--- config.mk ---
export PLATFORM = ihp-sg13g2
export DESIGN_NAME = fwd_bypass_unit
export DESIGN_NICKNAME = d
export VERILOG_FILES = /design/src/rtl/fwd_bypass_unit.sv
export SDC_FILE = /design/constraint.sdc
export NUM_CORES = 1
export LEC_CHECK = 0
export ABC_AREA = 1
export BUFFER_PORTS_ARGS = -buffer_cell sg13g2_buf_2
export CELL_PAD_IN_SITES_DETAIL_PLACEMENT = 2
export CELL_PAD_IN_SITES_GLOBAL_PLACEMENT = 2
export CORE_MARGIN = 20
export CORE_UTILIZATION = 30
export DETAILED_ROUTE_END_ITERATION = 7
export PLACE_DENSITY_LB_ADDON = 0.1
export SYNTH_ARGS = -nofsm -noshare
export SYNTH_HDL_FRONTEND = slang
export SYNTH_SLANG_ARGS = --single-unit
--- constraint.sdc ---
create_clock -name clk -period 1.95 [get_ports clk]
set_input_delay 0.2925 -clock clk [delete_from_list [all_inputs] [get_ports clk]]
set_output_delay 0.2925 -clock clk [all_outputs]
set_load 0.02 [all_outputs]
--- src/rtl/fwd_bypass_unit.sv ---
// Operand bypass unit. A DEPTH-entry write scoreboard resolves rs_a/rs_b to RF, ALU or load data.
// Lookup has zero latency. stall holds upstream while a matching load is pending; issue is dropped while stalled.
module fwd_bypass_unit #(
  parameter int DATA_W = 8,
  parameter int REG_AW = 3,
  parameter int DEPTH  = 2
) (
  input  logic              clk,
  input  logic              rst_n,
  input  logic              flush,
  input  logic              issue,
  input  logic              issue_wr,
  input  logic [REG_AW-1:0] issue_rd,
  input  logic              issue_load,
  input  logic [DATA_W-1:0] issue_data,
  input  logic              mem_valid,
  input  logic [DATA_W-1:0] mem_data,
  input  logic [REG_AW-1:0] rs_a,
  input  logic [REG_AW-1:0] rs_b,
  input  logic [DATA_W-1:0] rf_a,
  input  logic [DATA_W-1:0] rf_b,
  output logic [DATA_W-1:0] out_a,
  output logic [DATA_W-1:0] out_b,
  output logic [1:0]        sel_a,
  output logic [1:0]        sel_b,
  output logic              stall,
  output logic              lost_load
);

  typedef struct packed {
    logic [DATA_W-1:0] dat;
    logic [1:0]        sel;
    logic              req;
  } res_t;

  logic [DEPTH-1:0]  v_q;
  logic [DEPTH-1:0]  pend_q;
  logic [DEPTH-1:0]  ld_q;
  logic [REG_AW-1:0] rd_q  [DEPTH];
  logic [DATA_W-1:0] dat_q [DEPTH];
  logic              lost_q;

  logic has_pend;
  int   oldest;
  logic fill;
  res_t res_a;
  res_t res_b;

  // Load data always belongs to the oldest outstanding load.
  always_comb begin
    has_pend = 1'b0;
    oldest   = 0;
    for (int i = 0; i < DEPTH; i++) begin
      if (v_q[i] && pend_q[i]) begin
        has_pend = 1'b1;
        oldest   = i;
      end
    end
  end

  assign fill = mem_valid && has_pend;

  // Walk oldest to youngest so the youngest match is the one that sticks.
  function automatic res_t resolve(input logic [REG_AW-1:0] rs, input logic [DATA_W-1:0] rf);
    res_t r;
    r.dat = rf;
    r.sel = 2'b00;
    r.req = 1'b0;
    for (int i = DEPTH - 1; i >= 0; i--) begin
      if (v_q[i] && rd_q[i] == rs) begin
        if (!pend_q[i]) begin
          r.dat = dat_q[i];
          r.sel = ld_q[i] ? 2'b10 : 2'b01;
          r.req = 1'b0;
        end else if (mem_valid && i == oldest) begin
          r.dat = mem_data;
          r.sel = 2'b10;
          r.req = 1'b0;
        end else begin
          r.dat = rf;
          r.sel = 2'b00;
          r.req = 1'b1;
        end
      end
    end
    return r;
  endfunction

  always_comb begin
    res_a = resolve(rs_a, rf_a);
    res_b = resolve(rs_b, rf_b);
  end

  assign out_a     = res_a.dat;
  assign sel_a     = res_a.sel;
  assign out_b     = res_b.dat;
  assign sel_b     = res_b.sel;
  assign stall     = res_a.req | res_b.req;
  assign lost_load = lost_q;

  always_ff @(posedge clk) begin
    if (!rst_n) begin
      v_q    <= '0;
      pend_q <= '0;
      ld_q   <= '0;
      lost_q <= 1'b0;
      for (int i = 0; i < DEPTH; i++) begin
        rd_q[i]  <= '0;
        dat_q[i] <= '0;
      end
    end else if (flush) begin
      v_q    <= '0;
      pend_q <= '0;
    end else begin
      for (int i = 1; i < DEPTH; i++) begin
        v_q[i]   <= v_q[i-1];
        rd_q[i]  <= rd_q[i-1];
        ld_q[i]  <= ld_q[i-1];
        pend_q[i] <= pend_q[i-1] && !(fill && oldest == i - 1);
        dat_q[i] <= (fill && oldest == i - 1) ? mem_data : dat_q[i-1];
      end
      if (issue && issue_wr && !stall) begin
        v_q[0]    <= 1'b1;
        rd_q[0]   <= issue_rd;
        ld_q[0]   <= issue_load;
        pend_q[0] <= issue_load;
        dat_q[0]  <= issue_load ? '0 : issue_data;
      end else begin
        v_q[0]    <= 1'b0;
        rd_q[0]   <= '0;
        ld_q[0]   <= 1'b0;
        pend_q[0] <= 1'b0;
        dat_q[0]  <= '0;
      end
      // Data with nowhere to go, or a load retiring before its data came back.
      if ((mem_valid && !has_pend) ||
          (v_q[DEPTH-1] && pend_q[DEPTH-1] && !(fill && oldest == DEPTH - 1)))
        lost_q <= 1'b1;
    end
  end

endmodule

==> results.md, run 1 <==
- Worst-path clk slew: approximately 40 ps
- Layout Skew: between 4 and 5 ps
- Most frequent cells in the layout: buf_2 (70), nand2_1 (62), nand3_1 (49), inv_1 (37), o21ai_1 (33)
- Pins over their fanout limit: 0
- TritonCTS buffer count: 9
- ANT nets after route: 0
- PortBufs: between 60 and 70
- Metal3 routed WL: 5410 um
- Final Cycle Share: around nine tenths
- Site Rows: 28
- Final setup fails: 0
- Residual DRC count: 0
- GRT Total Usage: 6.69%
- Worst skew pair latency: roughly 220 ps
- Share of post-route cells with drive strength above 1: about 22%
- Leakage Power: ~0.44 uW
- Initial DRC count: 98
- Initial antenna violation count: 0
- Ports: 70
- CP startpoint kind: flip-flop
- Fin cells: ~420
- Initial Util: 31.7%
- Vias in the first global route: between 2000 and 3000
- Fin util: roughly two fifths
- Core box area: approximately 12000 um^2
- Yosys cell types: 21
- H-tree levels: 3
- DR vias: about 2300
- Fillers: 875
- Post-Syn Area: 3720 um^2
- Wire length on Metal2: about 5800 um
- Power consumption: approximately 1300 uW
- CP required: roughly 1700 ps
- FF/Latch Area: 1420 um^2
- Routed WL: 11200 um
- Pre-CTS setup slack: approximately 180 ps
- Clk root buf: buf_4
- First drt pass iteration count: 4
- Register area share after synthesis: a little under two fifths
- Footprint of the multi-input gates: around 2100 um^2
- Maximum clock path buffer count: 2
- DIE HEIGHT: 151 um
- RSZ-0062 raised after global routing: no
- Die ar.: roughly 23000 um^2
- Worst setup EP type: primary output
- Critical path class: reg2out
- Run status: completed
- Main area contributors after synthesis: dfrbpq_1 (38%), nand2_1 (12%), nand3_1 (12%)
- CTS tree: done
- Diodes inserted: 0
- Syn Inst Count: 307
- Slew @ Worst Pin: ~400 ps
- Synthesis-stage register bit count: 29
- Congestion Overflow GR: 0
- CP arrival: 1480 ps
- Hold Path Class: in2reg
- Tapcells: 0
- Metal4 routed WL: approximately 48 um
- Area grow syn2layout: 28.0%
- Ys Warns: 1
- Post-DP HPWL: around 9600 um
- Max-slew violations: 0
- Global-route wire length before repair: between 15000 and 20000 um
- Crit path max fanout: 6
- Fin. Hold Viols: 0
- PD cells: 272 nW/um^2
- Syn_area_per_cell: between 10 and 15 um^2
- Relative slew slack: between 80 and 90%
- Most common cell after layout, fill and taps aside: buf_2
- Top-area cell type share of the netlist area: a little under two fifths
- Vias per std cell: approximately 5.5
- Die X: between 150 and 200 um
- Inst Count DP: about 410
- Final GP Congestion: between 0.5 and 0.6
- Min Clock Period, post-route: ~1800 ps
- Yosys top cell by area: dfrbpq_1
- Setup TNS: 0 ps
- Layout Nets: 470
- Post-DR wirelength/cell: between 20 and 30 um
- Clock Sink Count: 29
- Setup slack after layout: between 150 and 200 ps
- FMAX: 563 MHz
- Max VDD drop: a little over 3 mV
- Pin count of the biggest net entering global routing: 9
- Max-Cap Viols: 0
==> final timing paths <==
| path | from | endpoint | slack (ps) | depth (start not counted) |
|---|---|---|---|---|
| setup / recovery | rd_q[0][1] | out_b[4] | 170 | 9 |
| hold / removal | issue_rd[1] | rd_q[0][1] | 250 | 3 |
| hold reg to reg | lost_load | lost_load | 290 | 2 |
| setup reg to reg | rd_q[0][2] | dat_q[0][3] | 350 | 10 |
==> logic make-up after synthesis <==
kind of cell | share of synthesized area, %
XOR/XNOR | 2.73
AND/OR/NAND/NOR | 33.1
flip-flops | 38.1
other | 0.195
AO/OA/AOI/OAI | 19.2
buffers and inverters | 6.67
==> synthesized netlist by cell type <==
cell type,count
a21oi_1,29
a22oi_1,14
and2_1,1
buf_1,4
buf_2,3
dfrbpq_1,29
inv_1,34
inv_2,1
nand2_1,63
nand2_2,4
nand2b_1,2
nand3_1,49
nand4_1,1
nor2_1,26
nor2_2,3
nor2b_1,2
nor3_1,1
o21ai_1,33
tiehi,1
xnor2_1,3
xor2_1,4
==> final cells by class <==
class | instances | share of cell area, %
Timing Repair Buffer | 83 | 15.3
Clock inverter | 3 | 0.343
Inverter | 35 | 4.04
Multi-Input combinational cell | 235 | 43.4
Clock buffer | 9 | 2.74
Tie cell | 29 | 4.42
Sequential cell | 29 | 29.8
==> registers in the layout (all words and copies together), names as in the netlist <==
signal,flops
dat_q,16
ld_q,2
lost_load,1
pend_q,2
rd_q,6
v_q,2
==> where the power goes <==
| part | internal, uW | total (uW) | switching (uW) |
|---|---|---|---|
| sequential | 820 | 829 | 9.47 |
| clock | 173 | 326 | 153 |
| combinational | 58.5 | 142 | 83.1 |
==> metal layers <==
metal / GRT usage [%] / part of all wire (%) / vias to the layer above
Metal1: - / - / 1255
Metal2: 16.0 / 51 / 1061
Metal3: 11.3 / 48 / 8
Metal4: 0 / 0.43 / 0
Metal5: 0 / 0 / -
==> critical path, cell delays in order (launching register included) <==
cell and delay, ps:
dfrbpq_1 240, xor2_1 140, nor2_2 60, nand2_2 100, buf_1 130, nor2_1 190, a21oi_1 150, o21ai_1 70
o21ai_1 70, buf_2 110
==> per-stage QoR <==
step / hold slack [ps] / instance area [um^2]
final: 247 / 4770
after global placement: 280 / 4600
after global routing: 232 / 4770
after floorplan: 268 / 3930
after CTS: 239 / 4750
after detailed placement: 285 / 4600
==> repair_timing <==
item	in CTS	in global routing
hold buffers	0	0
endpoints found under the setup margin	0	14
setup buffers	0	0
gates resized for setup	0	5
Power figures use the tool's default switching activity.
==> inputs of run 2 (changes only) <==
ABC_AREA = not set   (was 1)
CAP_MARGIN = 40   (was not set)
==> run 2 against run 1 <==
  * Count of clock-buffer cells in the layout unchanged
  * Global-route usage increased by 0.15 points
  * Clock skew decreased by 0.89 ps
  * Sequential power decreased by 1%
  * Critical endpoint is now out_a[2]
  * Utilization decreased by 1.3 points
  * Fmax decreased by 1.9%
  * Flip-flop and latch count unchanged
  * Critical path type unchanged
  * Largest cell class unchanged
  * Routed wire length increased by 6.4%
==> results.md, run 2 <==
- FMAX: 553 MHz (-1.9%)
- Gr busiest metal: Metal2
- ANT nets after route: 0 (unchanged)
- Metal3 routed WL: 5640 um (+4.2%)
- Min Clock Period, post-route: 1810 ps (+34.3 ps)
- Synthesis-stage register bit count: 29 (unchanged)
- Diodes inserted: 0 (unchanged)
- Critical path launch point: rd_q[0][1]
- Pre-CTS setup slack: 205 ps (+24.7 ps)
- Switching power: 233 uW (-4.9%)
- Tapcells: 0 (unchanged)
- Top cells by count, synth: o21ai_1 (44), nor2_1 (31), dfrbpq_1 (29)
- Final Cycle Share: 92.8% (+1.8 points)
- Simple-Gate Fraction of Synth Area: 24.3% (-8.8 points)
- GRT Total Usage: 6.84% (+0.15 points)
- Syn_area_per_cell: 13.5 um^2 (+11%)
- TritonCTS buffer count: 9 (unchanged)
- Die X: 155 um (+2.4%)
- Most common cell after layout, fill and taps aside: buf_2
- Slew @ Worst Pin: 325 ps (-73.4 ps)
- Register area share after synthesis: 35.8% (-2.4 points)
- DR vias: 2400 (+3.3%)
- Main area contributors after synthesis: dfrbpq_1 (36%), o21ai_1 (10%), a22oi_1 (6.3%)
- PD cells: 259 nW/um^2 (-4.6%)
- Vias in the first global route: 2676 (-0.22%)
- Site Rows: 29 (+3.6%)
- Worst Setup EP: out_a[2]
- Max reg flops: 16 (unchanged)
- Layout Nets: 455 (-3.2%)
- R2R cell count: 6 (-4)
- Metal3 Resource Use GR: 11.4% (+0.056 points)
- Residual DRC count: 0 (unchanged)
- CP startpoint kind: flip-flop
- Vias per std cell: 5.88 (+7.1%)
- Share of post-route cells with drive strength above 1: 21.3% (-0.43 points)
- Post-DR wirelength/cell: 29.3 um (+10%)
- Worst setup EP type: primary output
- Register share of total power: 63.9% (about the same)
- CP peak stage delay: 300 ps (+60 ps)
- Final GP Congestion: 0.533 (-3.4%)
- Reg2reg end: ld_q[0]
- Minimum hold slack: 257 ps (+10.1 ps)
- Max-slew violations: 0 (unchanged)
- Xor-xnor portion of the synthesized cell area: 4.39% (+1.7 points)
- Ports: 70 (unchanged)
- Syn Inst Count: 294 (-4.2%)
- Wire length on Metal2: 6040 um (+4.8%)
- Initial antenna violation count: 0 (unchanged)
- GRT Metal4 Usage: 0% (unchanged)
- CTS Hold Bufs: 0 (unchanged)
- Post-synthesis mux area share: 2.79% (+2.8 points)
- Worst skew pair latency: 210 ps (about the same)
- RSZ-0062 raised after global routing: no
- Die ar.: 24000 um^2 (+4.8%)
- Pin count of the biggest net entering global routing: 9 (unchanged)
- Maximum clock path buffer count: 2 (unchanged)
- CP required: 1660 ps (about the same)
- Routed WL: 11900 um (+6.4%)
- CP max-delay cell: and4_1
- Metal4 routed WL: 262 um (+450%)
- Largest family of logic cells by synthesized area: compound AO/OA/AOI/OAI gates
- Top-area cell type share of the netlist area: 35.8% (-2.4 points)
- Critical path, cell by cell: xnor2_1 -> and4_1 -> buf_1 -> nor2_1 -> a221oi_1 -> a21o_1 -> buf_2
- Clock power frac: 24.9% (-0.2 points)
- DIE HEIGHT: 155 um (+2.4%)
- Area grow syn2layout: 24.6%
- Biggest regs: dat_q (16), rd_q (6)
- Core box area: 12600 um^2 (+7.2%)
- Worst-path clk slew: 30 ps (about the same)
- CTS tree: done
- Yosys top cell by area: dfrbpq_1
- Synth Flop Type: dfrbpq_1
- Metal2 Usage GRT: 16.6% (+0.62 points)
- Initial Util: 31.6% (-0.17 points)
- CP arrival: 1520 ps (+40 ps)
- Post-Syn Area: 3970 um^2 (+6.6%)
- Yosys cell types: 29 (+38%)
- Count leader, synth: o21ai_1
- PortBufs: 69 (unchanged)
- Internal cell power: 1050 uW (about the same)
- Setup TNS: 0 ps (unchanged)
- Relative slew slack: 87.0% (+2.9 points)
- H-tree levels: 3 (unchanged)
- Layout Skew: 4.04 ps (-0.891 ps)
- Critical path class: reg2out
- Max VDD drop: 2.64 mV (-15%)
- Run status: completed
- Post-synthesis compound-gate area fraction: 24.8% (+5.7 points)
- Reg2reg start: rd_q[0][1]
- Setup slack, reg-to-reg: 470 ps (+120 ps)
- First drt pass iteration count: 4 (unchanged)
- Most frequent cells in the layout: buf_2 (71), o21ai_1 (44), nor2_1 (31), dfrbpq_1 (29), tiehi (29)
- Setup slack after layout: 140 ps (-34.3 ps)
- Post-DP HPWL: 10100 um (+5.9%)
- Fin. Hold Viols: 0 (unchanged)
- Crit path max fanout: 8 (+2)
- Logic pwr share: 11.2% (+0.3 points)
- Ys Warns: 1 (unchanged)
- Hold Path Class: in2reg
- Congestion Overflow GR: 0 (unchanged)
- Initial DRC count: 99 (+1.0%)
- Leakage Power: 0.475 uW (+8.7%)
- Most flops, register: dat_q
- Clock Sink Count: 29 (unchanged)
- Final setup fails: 0 (unchanged)
- Pins over their fanout limit: 0 (unchanged)
- Clk root buf: buf_4
- Switch share: 18.2% (-0.74 points)
- Max-Cap Viols: 0 (unchanged)
- Global-route wire length before repair: 18300 um (+7.0%)
## run 2: metal layers
layer / part of all wire, % / up-vias
Metal2: 51 / 1106
Metal5: 0 / -
Metal4: 2.2 / 0
Metal1: - / 1258
Metal3: 47 / 36
## run 2: repair_timing
item                                   CTS  global route
setup endpoints to repair                0            13
gates resized for setup                  0             5
endpoints found under the hold margin    0             0
setup buffers                            0             0
## run 2: cell families (layout without fill, tap and decap cells)
family | after synthesis | after routing
mux | 6 | 6
compound gates | 94 | 94
simple gates | 111 | 111
buf+inv | 41 | 127
flops | 29 | 29
xor+xnor | 12 | 12
other cells | 1 | 29
## run 2: worst max-delay path, delay by kind of cell, from the launching register on
| family | cells | cell delay [ps] |
|---|---|---|
| buffers and inverters | 2 | 290 |
| AOI/OAI and AO/OA | 2 | 230 |
| and+or+nand+nor | 2 | 360 |
| DFF | 1 | 260 |
| xor gates and xnor gates | 1 | 160 |
## run 2: worst min path at each step
stage | slack, ps | endpoint | start | cells past startpoint
global route | 240 | dat_q[0][6] | issue_data[6] | 3
floorplan | 270 | dat_q[0][1] | dat_q[0][1] | 2
CTS | 250 | dat_q[0][6] | issue_data[6] | 3
global placement | 280 | lost_load | lost_load | 2
detailed placement | 280 | lost_load | lost_load | 2
finish | 260 | rd_q[0][2] | issue_rd[2] | 3
## run 2: cell type report
cell class / instances / area [um^2]
inverter: 23 / 125
tie: 29 / 210
clock buffer: 9 / 131
multi-input combinational: 223 / 2250
sequential: 29 / 1420
timing repair buffer: 92 / 797
clock inverter: 3 / 16.3
fill: 934 / 7630
## run 2: power by group through the flow
stage	combinational [uW]	sequential [uW]	clock (uW)
6_report	144	821	319
5_1_grt	160	821	352
4_1_cts	144	821	328
3_5_place_dp	143	830	0
3_3_place_gp	139	829	0
2_1_floorplan	70.9	828	0
## run 2: through the flow
stage	total power, uW	std cells	instance area (um^2)	util (%)
6_report	1280	408	4950	39.3
5_1_grt	1330	408	4950	39.3
4_1_cts	1290	408	4930	39.2
3_5_place_dp	973	396	4790	38.1
3_3_place_gp	969	396	4790	38.1
2_1_floorplan	899	322	4170	-
